$ cat src/rtl/clkdiv_pkg.sv
// Shared types and helpers for the clkdiv_multi channel dividers.
// Functions work on 32-bit values; callers cast to their own counter width (CW <= 32).
package clkdiv_pkg;

   typedef enum logic [1:0] {
      ST_IDLE = 2'd0,
      ST_RUN  = 2'd1,
      ST_STEP = 2'd2
   } state_t;

   localparam int MIN_DIV = 2;

   function automatic logic [31:0] clamp_div(input logic [31:0] n);
      return (n < 32'(MIN_DIV)) ? 32'(MIN_DIV) : n;
   endfunction

   function automatic logic [31:0] half_up(input logic [31:0] n);
      return (n >> 1) + {31'd0, n[0]};
   endfunction

endpackage

$ cat src/rtl/clkdiv_chan.sv
// One divider channel: programmable ratio applied at period wrap, ~50% duty clock plus ce pulse.
// Latency 1 clk from run/step to first edge; no backpressure. CLKDIV_STEP_EN adds single-period step.
module clkdiv_chan
   import clkdiv_pkg::*;
#(
   parameter int CW      = 16,
   parameter int DEF_DIV = 18
) (
   input  logic          i_clk,
   input  logic          i_rst_n,
   input  logic [CW-1:0] i_div_cfg,
   input  logic          i_cfg_load,
   input  logic          i_run,
`ifdef CLKDIV_STEP_EN
   input  logic          i_step,
`endif
   output logic          o_clk_out,
   output logic          o_ce_out,
   output logic          o_cfg_busy
);

   localparam logic [CW-1:0] RST_DIV = CW'(clamp_div(32'(DEF_DIV)));
   localparam logic [CW-1:0] RST_HI  = CW'(half_up(clamp_div(32'(DEF_DIV))));

   state_t        r_state, w_state_nxt;
   logic [CW-1:0] r_cnt, r_act_div, r_hi_len, r_pend_div;
   logic [CW-1:0] w_cnt_inc, w_cnt_nxt, w_cfg_div, w_pend_hi;
   logic          r_pend_vld, r_clk_out, r_ce_out;
   logic          w_wrap, w_apply, w_clk_nxt, w_ce_nxt, w_step;

`ifdef CLKDIV_STEP_EN
   assign w_step = i_step;
`else
   assign w_step = 1'b0;
`endif

   assign w_cnt_inc = r_cnt + CW'(1);
   assign w_wrap    = (r_cnt == r_act_div - CW'(1));
   assign w_cfg_div = CW'(clamp_div(32'(i_div_cfg)));
   assign w_pend_hi = CW'(half_up(32'(r_pend_div)));
   // Idle channels take a pending ratio at once; running ones only at the wrap edge.
   assign w_apply   = r_pend_vld && ((r_state == ST_IDLE) || w_wrap);

   always_ff @(posedge i_clk or negedge i_rst_n) begin
      if (!i_rst_n) r_state <= ST_IDLE;
      else          r_state <= w_state_nxt;
   end

   always_comb begin
      w_state_nxt = r_state;
      case (r_state)
         ST_IDLE: begin
            if (i_run)       w_state_nxt = ST_RUN;
            else if (w_step) w_state_nxt = ST_STEP;
         end
         ST_RUN: begin
            if (!i_run) w_state_nxt = ST_IDLE;
         end
         ST_STEP: begin
            if (i_run)       w_state_nxt = ST_RUN;
            else if (w_wrap) w_state_nxt = ST_IDLE;
         end
         default: w_state_nxt = ST_IDLE;
      endcase
   end

   // Every edge into an active state from IDLE, and every wrap that stays active, starts a period.
   always_comb begin
      w_cnt_nxt = '0;
      w_clk_nxt = 1'b0;
      w_ce_nxt  = 1'b0;
      if (w_state_nxt != ST_IDLE) begin
         if ((r_state == ST_IDLE) || w_wrap) begin
            w_clk_nxt = 1'b1;
            w_ce_nxt  = 1'b1;
         end else begin
            w_cnt_nxt = w_cnt_inc;
            w_clk_nxt = (w_cnt_inc < r_hi_len);
         end
      end
   end

   always_ff @(posedge i_clk or negedge i_rst_n) begin
      if (!i_rst_n) begin
         r_cnt      <= '0;
         r_act_div  <= RST_DIV;
         r_hi_len   <= RST_HI;
         r_pend_div <= '0;
         r_pend_vld <= 1'b0;
         r_clk_out  <= 1'b0;
         r_ce_out   <= 1'b0;
      end else begin
         r_cnt     <= w_cnt_nxt;
         r_clk_out <= w_clk_nxt;
         r_ce_out  <= w_ce_nxt;
         if (w_apply) begin
            r_act_div <= r_pend_div;
            r_hi_len  <= w_pend_hi;
         end
         // A load on an applying edge becomes the next pending value.
         if (i_cfg_load) begin
            r_pend_div <= w_cfg_div;
            r_pend_vld <= 1'b1;
         end else if (w_apply) begin
            r_pend_vld <= 1'b0;
         end
      end
   end

   assign o_clk_out  = r_clk_out;
   assign o_ce_out   = r_ce_out;
   assign o_cfg_busy = r_pend_vld;

endmodule

$ cat src/rtl/clkdiv_multi.sv
// CH independent clock dividers with runtime ratio, ce pulse and run gate; outputs registered, 1 clk latency.
// No backpressure. Optional single-period step input under CLKDIV_STEP_EN.
module clkdiv_multi
   import clkdiv_pkg::*;
#(
   parameter int CH      = 2,
   parameter int CW      = 16,
   parameter int DEF_DIV = 18
) (
   input  logic [CH*CW-1:0] i_div_cfg,
   input  logic             i_clk,
   input  logic             i_rst_n,
   input  logic [CH-1:0]    i_cfg_load,
   input  logic [CH-1:0]    i_run,
`ifdef CLKDIV_STEP_EN
   input  logic [CH-1:0]    i_step,
`endif
   output logic [CH-1:0]    o_clk_out,
   output logic [CH-1:0]    o_ce_out,
   output logic [CH-1:0]    o_cfg_busy
);

   for (genvar k = 0; k < CH; k++) begin : g_chan
      clkdiv_chan #(
         .CW      (CW),
         .DEF_DIV (DEF_DIV)
      ) u_chan (
         .i_clk      (i_clk),
         .i_rst_n    (i_rst_n),
         .i_div_cfg  (i_div_cfg[k*CW +: CW]),
         .i_cfg_load (i_cfg_load[k]),
         .i_run      (i_run[k]),
`ifdef CLKDIV_STEP_EN
         .i_step     (i_step[k]),
`endif
         .o_clk_out  (o_clk_out[k]),
         .o_ce_out   (o_ce_out[k]),
         .o_cfg_busy (o_cfg_busy[k])
      );
   end

endmodule

$ cat config.mk
export PLATFORM = ihp-sg13g2
export DESIGN_NAME = clkdiv_multi
export DESIGN_NICKNAME = d
export VERILOG_FILES = /design/src/rtl/clkdiv_pkg.sv /design/src/rtl/clkdiv_chan.sv /design/src/rtl/clkdiv_multi.sv
export SDC_FILE = /design/constraint.sdc
export NUM_CORES = 1
export LEC_CHECK = 0
export BUFFER_PORTS_ARGS = -buffer_cell sg13g2_buf_1
export CAP_MARGIN = 40
export CORE_ASPECT_RATIO = 0.9
export CORE_UTILIZATION = 62
export DETAILED_ROUTE_END_ITERATION = 16
export HOLD_SLACK_MARGIN = 0.12
export MAX_ROUTING_LAYER = Metal4
export PLACE_DENSITY_LB_ADDON = 0.08
export SYNTH_ARGS = -nofsm -noshare
export SYNTH_HDL_FRONTEND = slang
export SYNTH_SLANG_ARGS = --single-unit
$ cat constraint.sdc
create_clock -name i_clk -period 2.22 [get_ports i_clk]
set_input_delay 0.111 -clock i_clk [delete_from_list [all_inputs] [get_ports i_clk]]
set_output_delay 0.111 -clock i_clk [all_outputs]
set_load 0.02 [all_outputs]
* Word level (Yosys, flattened, before mapping)
Index checks and enable logic that the tools add are counted.
** Cells by class
- $add $sub $neg :: 6
- Reduce and logical (&&, ||, !) cells :: 10
- Order comparisons :: 4
- Equality and inequality tests :: 6
- Mux-type cells :: 28
** Operators by type and width (number)
- $mux 16 :: 6
- $add 15x1->16 :: 2
- $add 16x1->16 const B :: 2
- $eq 16x16->1 :: 2
- $lt 16x16->1 :: 2
- $lt 16x2->1 const B :: 2
- $sub 16x1->16 const B :: 2
- $mux 2 :: 8
- $mux 1 :: 12
- $pmux 2 s3 :: 2
- $reduce_bool 2->1 :: 4
- $eq 2x1->1 const B :: 2
- $eq 2x2->1 const B :: 2
- $logic_not 2->1 :: 2
- $logic_and 1x1->1 :: 2
- $logic_or 1x1->1 :: 2
** Word-level totals
- Word-level logic and storage cells :: 70
- Flip-flop bits (word level) :: 138
- Output and inout bits :: 6

* Logic depth before layout (Yosys ltp)
Gate-level depths: netlist of the first run.
- Depth in word-level cells :: 7
- Depth in mapped cells :: 13
- Gate-level depth less buffers :: 9

* Modules after synthesis
From an unflattened synthesis of the first run, not the netlist that was laid out.
** Second synthesis, totals
- Cell total of the unflattened synthesis :: 912
- Area, all modules :: 15029.9 sq um
** Modules (own cells, without submodules)
- clkdiv_chan :: area each 7514.9 sq um, cells each 456, instances 2, seq. area each 3380.2 sq um

* Least setup slack after synthesis of the first run
No wires, ideal clock.
- Path kind :: flip-flop to flip-flop
- Start point :: register g_chan[1].u_chan.r_act_div[2]
- End point :: register g_chan[1].u_chan.r_hi_len[11]
- Slack :: 389 ps
- Path buffers :: 3
- Arrival time :: 1712 ps
- Setup time :: 119 ps
- Data required time :: 2101 ps
- Stages on the path, launching flop included :: 13
- Cells stage by stage :: dfrbpq_1 > or2_1 > buf_1 > or4_1 > nor4_1 > mux2_1 > a221oi_1 > nand4_1 > buf_2 > o21ai_1 > nand2_2 > buf_4 > mux2_1
** Between the ends
- Longest elaborated chain between the ends :: 4
** Ends and longest elaborated chain
- start, declared :: RTL line clkdiv_chan.sv:26 : logic [CW-1:0] r_cnt, r_act_div, r_hi_len, r_pend_div;
- start signal, assigned :: RTL line clkdiv_chan.sv:97 : r_act_div <= r_pend_div;
- $sub 16x1->16 :: RTL line clkdiv_chan.sv:38 : assign w_wrap = (r_cnt == r_act_div - CW'(1));
- $eq 16x16->1 :: RTL line clkdiv_chan.sv:38
- $logic_or 1x1->1 :: RTL line clkdiv_chan.sv:42 : assign w_apply = r_pend_vld && ((r_state == ST_IDLE) || w_wrap);
- $logic_and 1x1->1 :: RTL line clkdiv_chan.sv:42
- end signal, assigned :: RTL line clkdiv_chan.sv:98 : r_hi_len <= w_pend_hi;
- end, declared :: RTL line clkdiv_chan.sv:26
No other way between the ends.
A chain may end at the register's enable or synchronous reset.

* Worst setup path after layout of the first run
- Start point :: register g_chan[0].u_chan.r_act_div[1]
- End point :: register g_chan[0].u_chan.r_act_div[12]
** Between the ends
- Longest elaborated chain between the ends :: 4
** Ends and longest elaborated chain (RTL line)
- start, declared :: clkdiv_chan.sv:26
- start signal, assigned :: clkdiv_chan.sv:97
- $sub 16x1->16 :: clkdiv_chan.sv:38
- $eq 16x16->1 :: clkdiv_chan.sv:38
- $logic_or 1x1->1 :: clkdiv_chan.sv:42
- $logic_and 1x1->1 :: clkdiv_chan.sv:42
No other way between the ends.

==> results of run 1 <==
through the flow:
| stage | hold slack (ns) | std cells |
|---|---|---|
| 2_1_floorplan | 0.1697 | 942 |
| 3_3_place_gp | 0.2735 | 971 |
| 3_5_place_dp | 0.2743 | 971 |
| 4_1_cts | 0.1227 | 1074 |
| 5_1_grt | 0.1578 | 1076 |
| 6_report | 0.1776 | 1076 |
layer usage:
metal / up-vias / GRT usage / share of wire
Metal1: 3632 / - / -
Metal2: 3300 / 0.2877 / 0.57
Metal3: 303 / 0.1375 / 0.37
Metal4: 0 / 0.006211 / 0.065
Metal5: - / - / 0
synthesized netlist by cell type, drive strengths merged:
cell / number / area, sq um
buf: 86 / 738.5
a22oi: 14 / 151.9
a221oi: 8 / 116.1
a21o: 13 / 165.1
nand3b: 12 / 152.4
nand2b: 29 / 263.1
a21oi: 42 / 381.0
xor2: 29 / 420.9
and3: 9 / 114.3
nand4: 22 / 239.5
inv: 44 / 239.5
dfrbpq: 138 / 6760
or4: 5 / 72.58
nor4: 31 / 348.4
and4: 12 / 174.2
mux2: 81 / 1470
nor2: 77 / 562.5
nor2b: 15 / 139.7
nand2: 62 / 453.6
or3: 4 / 50.80
xnor2: 51 / 740.3
o21ai: 70 / 635.0
nor3: 24 / 225.0
and2: 14 / 127.0
nand3: 35 / 317.5
or2: 15 / 136.1
state kept, by name, summed over array words and instances, names as in the netlist:
register / cells
g_chan.u_chan.o_cfg_busy: 2
g_chan.u_chan.r_hi_len: 32
g_chan.u_chan.r_state: 4
g_chan.u_chan.r_act_div: 32
g_chan.u_chan.o_clk_out: 2
g_chan.u_chan.r_pend_div: 32
g_chan.u_chan.o_ce_out: 2
g_chan.u_chan.r_cnt: 32
kinds of logic after synthesis:
| kind of cell | after synthesis | synth area share |
|---|---|---|
| xor+xnor | 80 | 0.07642 |
| compound gates | 147 | 0.09537 |
| flops | 138 | 0.4449 |
| simple gates | 366 | 0.2222 |
| mux | 81 | 0.09672 |
| buf+inv | 130 | 0.06436 |
timing repair:
action                                 4_1_cts  5_1_grt
endpoints found under the hold margin       41        0
hold buffers                                44        0
setup endpoints to repair                    0       43
setup buffers                                0        2
resized for setup                            0        1
cell type report:
cell class              instances  area [sq um]  share of cell area
multi-input cells             674          7457              0.4233
flip-flops and latches        138          6760              0.3838
repair buffers                161          1600             0.09084
clock buffers                  49          1504             0.08538
inverters                      44         239.5             0.01360
clock inverters                10         54.43            0.003090
worst max-delay path, cell delays in order, from the launching register on:
cell and delay (ns):
dfrbpq_1 0.21, nor2b_2 0.20, nand4_1 0.13, buf_4 0.12, nor3_1 0.12, xnor2_1 0.13, nand4_1 0.21, nor4_2 0.18
o21ai_1 0.09, buf_2 0.10, buf_1 0.13, buf_1 0.16, mux2_1 0.16
power by group through the flow:
| stage | clock [W] | sequential (W) | combinational (W) |
|---|---|---|---|
| CTS | 0.00308 | 0.00390 | 0.000746 |
| floorplan | 0 | 0.00382 | 0.000585 |
| detailed placement | 0 | 0.00392 | 0.000686 |
| finish | 0.00306 | 0.00390 | 0.000756 |
| global route | 0.00322 | 0.00393 | 0.000829 |
| global placement | 0 | 0.00390 | 0.000654 |
worst max path at each step:
| stage | startpoint | slack (ns) | end |
|---|---|---|---|
| finish | g_chan[0].u_chan.r_act_div[1] | 0.14 | g_chan[0].u_chan.r_act_div[12] |
| global route | g_chan[1].u_chan.r_act_div[0] | 0.002 | g_chan[1].u_chan.r_act_div[0] |
| CTS | g_chan[0].u_chan.r_act_div[1] | 0.03 | g_chan[0].u_chan.r_act_div[12] |
| detailed placement | g_chan[0].u_chan.r_act_div[1] | 0.06 | g_chan[0].u_chan.r_act_div[13] |
| global placement | g_chan[0].u_chan.r_act_div[1] | 0.10 | g_chan[0].u_chan.r_act_div[13] |
| floorplan | g_chan[1].u_chan.r_act_div[2] | 0.39 | g_chan[1].u_chan.r_hi_len[11] |
==> metrics, run 1 <==
htree depth=5; Reg clk slew, reported paths=0.03 ns; Hold Path End=g_chan[0].u_chan.r_pend_div[3]; Final Slew Violations=0; Setup TNS=0 ns; number of max-cap violations=0; share of cells above drive strength 1=0.05855; Die Ht=183.5 um; CTS tree=built; clock group share of total power=0.397; worst r2r src=g_chan[0].u_chan.r_act_div[1]; Metal2 wire length=15970 um; number of vias per cell=6.724; reg-to-reg critical path endpoint=g_chan[0].u_chan.r_act_div[12]; switching part of the total=0.1926; Ant. Diodes=0; final setup fails=0; grt ovf=0; Initial Utilization=0.6426; Metal3 WL=10250 um; gr usage total=0.1433; area grow syn2layout=15.93%; cell area after layout=0.01762 sq mm; final hold violations=0; Critical Path Sink Type=flip-flop; Die ar.=0.03671 sq mm; flops & latches, synth=138; Lkg Pwr=515.2 nW; Fillers=985; pin count of the biggest net entering global routing=17; initial detailed-routing violation count=527; worst-skew pair later-pin latency=0.37 ns; initial antenna violation count=0; Period minus WS final=2.076 ns; clk root buf=buf_8; WL per Instance=26.07 um; Core Rows=38; Hold/Removal Path Class=input pin to flip-flop; total wire length=28050 um; routed via count=7235; post-route setup slack=0.1441 ns; Startpoint Class=flip-flop; DRC Markers=0; period utilization=0.9351; RSZ-0062 raised after global routing=no; Slew headroom=0.8534; Critical Path AT=2.32 ns; dpl hpwl=20880 um; PD cells=438.1 mW/mm^2; Metal4 wire length=1828 um; Detail Route Antenna Nets=0; Post-Place Cell Area=0.01531 sq mm; Initial DRT Pass Iterations=5; pre-CTS worst setup slack=0.05509 ns; Num CTS Buffers=49; core footprint=0.02365 sq mm; violated checks=max-fanout violations; fin nets=1106; Comb power frac=0.098; most frequent cells in the layout=dfrbpq_1 (138), buf_1 (108), mux2_1 (81); vias in the first global route=6921; max-fanout violation count=1; Sw Pwr=0.001487 W; Worst VDD drop=8.865 mV; Synthesized Nets=980; depth of the worst register-to-register path=12; register area share after synthesis=0.4449; syn avg cell area=16.13 sq um; Crit Path Class=flip-flop to flip-flop; WP data required=2.47 ns; Cells after Synth=942; number of buffers on the longest clock path=3; clock sink total=138; tap cells=0; clk_skew=0.007122 ns; Worst-Margin Slew=0.3677 ns; I/O Buffers=43; synthesized area=0.01520 sq mm; hold_sp=i_cfg_load[0]; register share of total power=0.505; Synth cell types=34; Final Util=0.7449; first-pass GRT wire length=45230 um; Die Span X=200.0 um; outcome=complete, but fails checks; gp weighted congestion=0.6418; WHS Path Cells=3; flop-to-flop setup slack=0.14 ns; I/O pins=44; commonest non-fill, non-tap cell in the layout=dfrbpq_1; Yosys Warn Count=1; Tot Pwr=0.007717 W; Cell Int Power=0.006230 W; CP max FO=7; Max Fclk=0.4817 GHz
Power figures use the tool's default switching activity.
==> run 2, diff against run 1 <==
Settings changed: CTS_BUF_LIST set to sg13g2_buf_16, HOLD_SLACK_MARGIN 0.12 to not set.
==> metrics, run 2 (synthesized netlist as in run 1, its figures left out) <==
dpl hpwl=20880 um (unchanged); Post-Place Cell Area=0.01531 sq mm (unchanged); I/O pins=44 (unchanged); outcome=complete, but fails checks; CP cell instances=nand4_1, buf_1, buf_1, nor4_1, o21ai_1, nand4_1, or4_1, a221oi_1, or3_1, a221oi_1, o21ai_1; WL per Instance=26.46 um (+1.5%); FF+latch area=0.006760 sq mm (unchanged); Final Slew Violations=0 (unchanged); Ant. Diodes=0 (unchanged); DRC Markers=0 (unchanged); initial detailed-routing violation count=488 (-7.4%); Max stage delay on crit path=0.33 ns (+0.12 ns); Core Rows=38 (unchanged); Final Util=0.7493 (+0.004373); number of max-cap violations=0 (unchanged); Die Span X=200.0 um (unchanged); WP data required=2.38 ns (-0.09 ns); gp weighted congestion=0.6418 (unchanged); violated checks=max-fanout violations; number of vias per cell=6.803 (+1.2%); grt ovf=0 (unchanged); clock sink total=138 (unchanged); Period minus WS final=2.072 ns (-0.003965 ns); max-fanout violation count=1 (unchanged); Worst-Margin Slew=0.3735 ns (+0.005802 ns); fin nets=1068 (-3.4%); Hold/Removal Path Class=input pin to flip-flop; commonest non-fill, non-tap cell in the layout=dfrbpq_1; Setup TNS=0 ns (unchanged); Worst VDD drop=7.036 mV (-21%); Top delay family on crit path=simple AND/OR/NAND/NOR gates; htree depth=5 (unchanged); I/O Buffers=43 (unchanged); Initial DRT Pass Iterations=4 (-1); CP max FO=7 (unchanged); Detail Route Antenna Nets=0 (unchanged); vias in the first global route=6815 (-1.5%); gr usage total=0.1415 (-0.001834); final hold violations=0 (unchanged); Lkg Pwr=519.8 nW (+0.89%); Multi-input gate area=0.007463 sq mm (about the same); core footprint=0.02365 sq mm (unchanged); number of buffers on the longest clock path=3 (unchanged); tap cells=0 (unchanged); routed via count=7062 (-2.4%); worst path bufs/invs=2 (-2); worst hold margin=0.02384 ns (-0.1537 ns); share of cells above drive strength 1=0.06166 (+0.003107); Startpoint Class=flip-flop; total wire length=27470 um (-2.1%); Die Ht=183.5 um (unchanged); Initial Utilization=0.6426 (unchanged); pre-CTS worst setup slack=0.05509 ns (unchanged); clk root buf=buf_16; pin count of the biggest net entering global routing=17 (unchanged); clk_skew=0.003601 ns (-0.003521 ns); period utilization=0.9333 (-0.001786); Max Fclk=0.4826 GHz (+0.19%); Critical Path AT=2.23 ns (-0.09 ns); first-pass GRT wire length=44430 um (-1.8%); Critical Path Sink Type=flip-flop; final setup fails=0 (unchanged); Fillers=956 (-2.9%); slowest CP cell=nor4_1; CTS tree=built; area grow syn2layout=16.61%; most frequent cells in the layout=dfrbpq_1 (138), buf_1 (108), mux2_1 (81); Num CTS Buffers=49 (unchanged); cell area after layout=0.01772 sq mm (+0.59%); initial antenna violation count=0 (unchanged); post-route setup slack=0.1480 ns (+0.003965 ns); worst-skew pair later-pin latency=0.28 ns (-0.09 ns); Reg clk slew, reported paths=0.02 ns (about the same); Slew headroom=0.8510 (-0.002314); PD cells=501.8 mW/mm^2 (+15%); Die ar.=0.03671 sq mm (unchanged); Crit Path Class=flip-flop to flip-flop
## run 2: metrics by stage
| stage | power, W | instances |
|---|---|---|
| floorplan | 0.004401 | 942 |
| global placement | 0.004558 | 971 |
| detailed placement | 0.004607 | 971 |
| CTS | 0.008912 | 1036 |
| global route | 0.009166 | 1038 |
| finish | 0.008892 | 1038 |
## run 2: metal layers
| layer | vias to the layer above | routed length [um] | share of wire | track usage |
|---|---|---|---|---|
| Metal1 | 3553 | - | - | - |
| Metal3 | 311 | 10010 | 0.36 | 0.1348 |
| Metal4 | 0 | 1855 | 0.068 | 0.008958 |
| Metal2 | 3198 | 15600 | 0.57 | 0.2824 |
| Metal5 | - | 0 | 0 | - |
## run 2: cell type report
class | count | area share
Multi-Input combinational cell | 674 | 0.4212
Inverter | 44 | 0.01352
Clock inverter | 10 | 0.003072
Timing Repair Buffer | 123 | 0.05529
Clock buffer | 49 | 0.1254
Sequential cell | 138 | 0.3815
## run 2: final timing paths
kind / from / endpoint / slack, ns / depth (start not counted)
max: g_chan[1].u_chan.r_cnt[2] / g_chan[1].u_chan.o_clk_out / 0.15 / 11
min: i_div_cfg[15] / g_chan[0].u_chan.r_pend_div[15] / 0.02 / 3
max reg2reg: g_chan[1].u_chan.r_cnt[2] / g_chan[1].u_chan.o_clk_out / 0.15 / 11
min reg2reg: g_chan[1].u_chan.r_cnt[0] / g_chan[1].u_chan.r_cnt[0] / 0.29 / 1
max in group asynchronous: i_rst_n / g_chan[0].u_chan.r_cnt[7] / 1.34 / 4
min in group asynchronous: i_rst_n / g_chan[1].u_chan.r_cnt[13] / 0.14 / 1
## run 2: power breakdown
group | switching [W] | internal [W] | total, W
Combinational | 0.000346 | 0.000365 | 0.000710
Sequential | 0.000220 | 0.00368 | 0.00390
Clock | 0.00107 | 0.00320 | 0.00428
## run 2: worst min-delay path: cells and delay by family
kind | cells | cell delay (ns)
AO/OA/AOI/OAI | 1 | 0.06
buffers and inverters | 1 | 0.06
AND/OR/NAND/NOR | 1 | 0.04
## run 2: repair_timing
action | CTS | global route
setup endpoints to repair | 0 | 49
setup buffers | 0 | 2
resized for setup | 0 | 2
hold endpoints to repair | 6 | 0
hold buffers | 6 | 0
==> run 3, diff against run 2 <==
Settings changed: CTS_BUF_LIST sg13g2_buf_16 to not set.
==> metrics, run 3 (synthesized netlist as in run 1, its figures left out) <==
outcome=complete, but fails checks; violated checks=max-fanout violations; clk root buf=buf_8; Startpoint Class=flip-flop; total wire length=27690 um (+0.83%); share of cells above drive strength 1=0.05910 (-0.002558); cell area after layout=0.01745 sq mm (-1.5%); clock sink total=138 (unchanged); Hold/Removal Path Class=input pin to flip-flop; WL per Instance=25.98 um (-1.8%); gp weighted congestion=0.6418 (unchanged); CP max FO=7 (unchanged); Die Ht=183.5 um (unchanged); first-pass GRT wire length=44680 um (+0.55%); area grow syn2layout=14.85%; fin nets=1096 (+2.6%); Fillers=988 (+3.3%); CP cell instances=nand4_1, buf_1, buf_1, nor2_1, mux2_1, nor4_1, or4_1, a221oi_1, or3_1, a221oi_1, o21ai_1; htree depth=5 (unchanged); max-fanout violation count=1 (unchanged); pin count of the biggest net entering global routing=17 (unchanged); RSZ-0062 raised after global routing=no; Core Rows=38 (unchanged); Post-Place Cell Area=0.01531 sq mm (unchanged); Critical Path Sink Type=flip-flop; final hold violations=0 (unchanged); slowest CP cell=nand4_1; dpl hpwl=20880 um (unchanged); Worst-Margin Slew=0.3695 ns (-0.004001 ns); Slew headroom=0.8526 (+0.001596); PD cells=440.9 mW/mm^2 (-12%); worst-skew pair later-pin latency=0.37 ns (+0.09 ns); Setup TNS=0 ns (unchanged); Top delay family on crit path=simple AND/OR/NAND/NOR gates; Period minus WS final=2.077 ns (+0.004935 ns); Final Util=0.7380 (-0.01128); period utilization=0.9355 (+0.002223); core footprint=0.02365 sq mm (unchanged); Reg clk slew, reported paths=0.02 ns (about the same); commonest non-fill, non-tap cell in the layout=dfrbpq_1; Lkg Pwr=523.8 nW (+0.78%); Detail Route Antenna Nets=0 (unchanged); Initial Utilization=0.6426 (unchanged); Critical Path AT=2.32 ns (+0.09 ns); Ant. Diodes=0 (unchanged); Worst VDD drop=8.939 mV (+27%); final setup fails=0 (unchanged); most frequent cells in the layout=dfrbpq_1 (138), buf_1 (108), mux2_1 (81); clk_skew=0.007229 ns (+0.003628 ns); CTS tree=built; Max Fclk=0.4815 GHz (-0.24%); Die Span X=200.0 um (unchanged); initial detailed-routing violation count=470 (-3.7%); tap cells=0 (unchanged); number of vias per cell=6.716 (-1.3%); Die ar.=0.03671 sq mm (unchanged); number of buffers on the longest clock path=3 (unchanged); worst path bufs/invs=2 (unchanged); Max stage delay on crit path=0.28 ns (-0.05 ns); I/O Buffers=43 (unchanged); initial antenna violation count=0 (unchanged); vias in the first global route=6871 (+0.82%); Final Slew Violations=0 (unchanged); Crit Path Class=flip-flop to flip-flop; grt ovf=0 (unchanged); I/O pins=44 (unchanged); DRC Markers=0 (unchanged); gr usage total=0.1414 (about the same); Initial DRT Pass Iterations=5 (+1); Num CTS Buffers=49 (unchanged); number of max-cap violations=0 (unchanged); routed via count=7159 (+1.4%); WP data required=2.46 ns (+0.08 ns)
[run 3: cell count changes in the layout (fill, tap and decap cells not counted)]
cell and change:
nand2b_2 -1, buf_16 -33, dlygate4sd3_1 +28, buf_8 +33, nand2b_1 +1
[run 3: what timing repair did]
item / CTS / global route
setup endpoints to repair: 0 / 43
gates resized for setup: 0 / 1
setup buffers: 0 / 2
hold buffers: 34 / 0
hold endpoints to repair: 36 / 0
[run 3: per-stage QoR]
stage / hold slack [ns] / instances / total power (W) / setup slack, ns
global placement: 0.2735 / 971 / 0.004558 / 0.1035
global route: 0.0001326 / 1066 / 0.007962 / 0.002436
floorplan: 0.1697 / 942 / 0.004401 / 0.3888
finish: 0.01818 / 1066 / 0.007695 / 0.1431
detailed placement: 0.2743 / 971 / 0.004607 / 0.05509
CTS: 0.0006979 / 1064 / 0.007711 / 0.02708
[run 3: cell type report]
| type | instances | area, sq um | area share |
|---|---|---|---|
| flip-flops and latches | 138 | 6760 | 0.3874 |
| clock inverters | 10 | 54.43 | 0.003119 |
| repair buffers | 151 | 1437 | 0.08234 |
| clock buffers | 49 | 1504 | 0.08618 |
| multi-input cells | 674 | 7457 | 0.4273 |
| inverters | 44 | 239.5 | 0.01372 |
[run 3: path summary, 6_finish.rpt]
path                                           start                              to  slack, ns  cells past startpoint
max                        g_chan[1].u_chan.r_cnt[2]      g_chan[1].u_chan.o_clk_out       0.14                     11
min                                    i_div_cfg[17]  g_chan[1].u_chan.r_pend_div[1]       0.02                      4
max reg2reg                g_chan[1].u_chan.r_cnt[2]      g_chan[1].u_chan.o_clk_out       0.14                     11
min reg2reg                g_chan[1].u_chan.r_cnt[0]       g_chan[1].u_chan.r_cnt[0]       0.29                      1
max in group asynchronous                    i_rst_n       g_chan[0].u_chan.r_cnt[7]       1.45                      4
min in group asynchronous                    i_rst_n      g_chan[1].u_chan.r_cnt[13]       0.07                      1
[run 3: report_power, final]
group,total (W),internal [W],switching (W)
Clock,0.00306,0.00215,0.000913
Combinational,0.000739,0.000391,0.000349
Sequential,0.00390,0.00368,0.000217
[run 3: metal layers]
metal / vias up / global-route usage / wire [um]
Metal5: - / - / 0
Metal4: 0 / 0.006092 / 1661
Metal3: 291 / 0.1370 / 10270
Metal2: 3266 / 0.2823 / 15760
Metal1: 3602 / - / -
[run 3: worst reg2reg max path, delay by kind of cell (launching register included)]
kind                   cells  stage delay (ns)
buffers and inverters      2             0.35
muxes                      1             0.19
AOI/OAI and AO/OA          3             0.26
and+or+nand+nor            5             0.92
DFF                        1             0.24
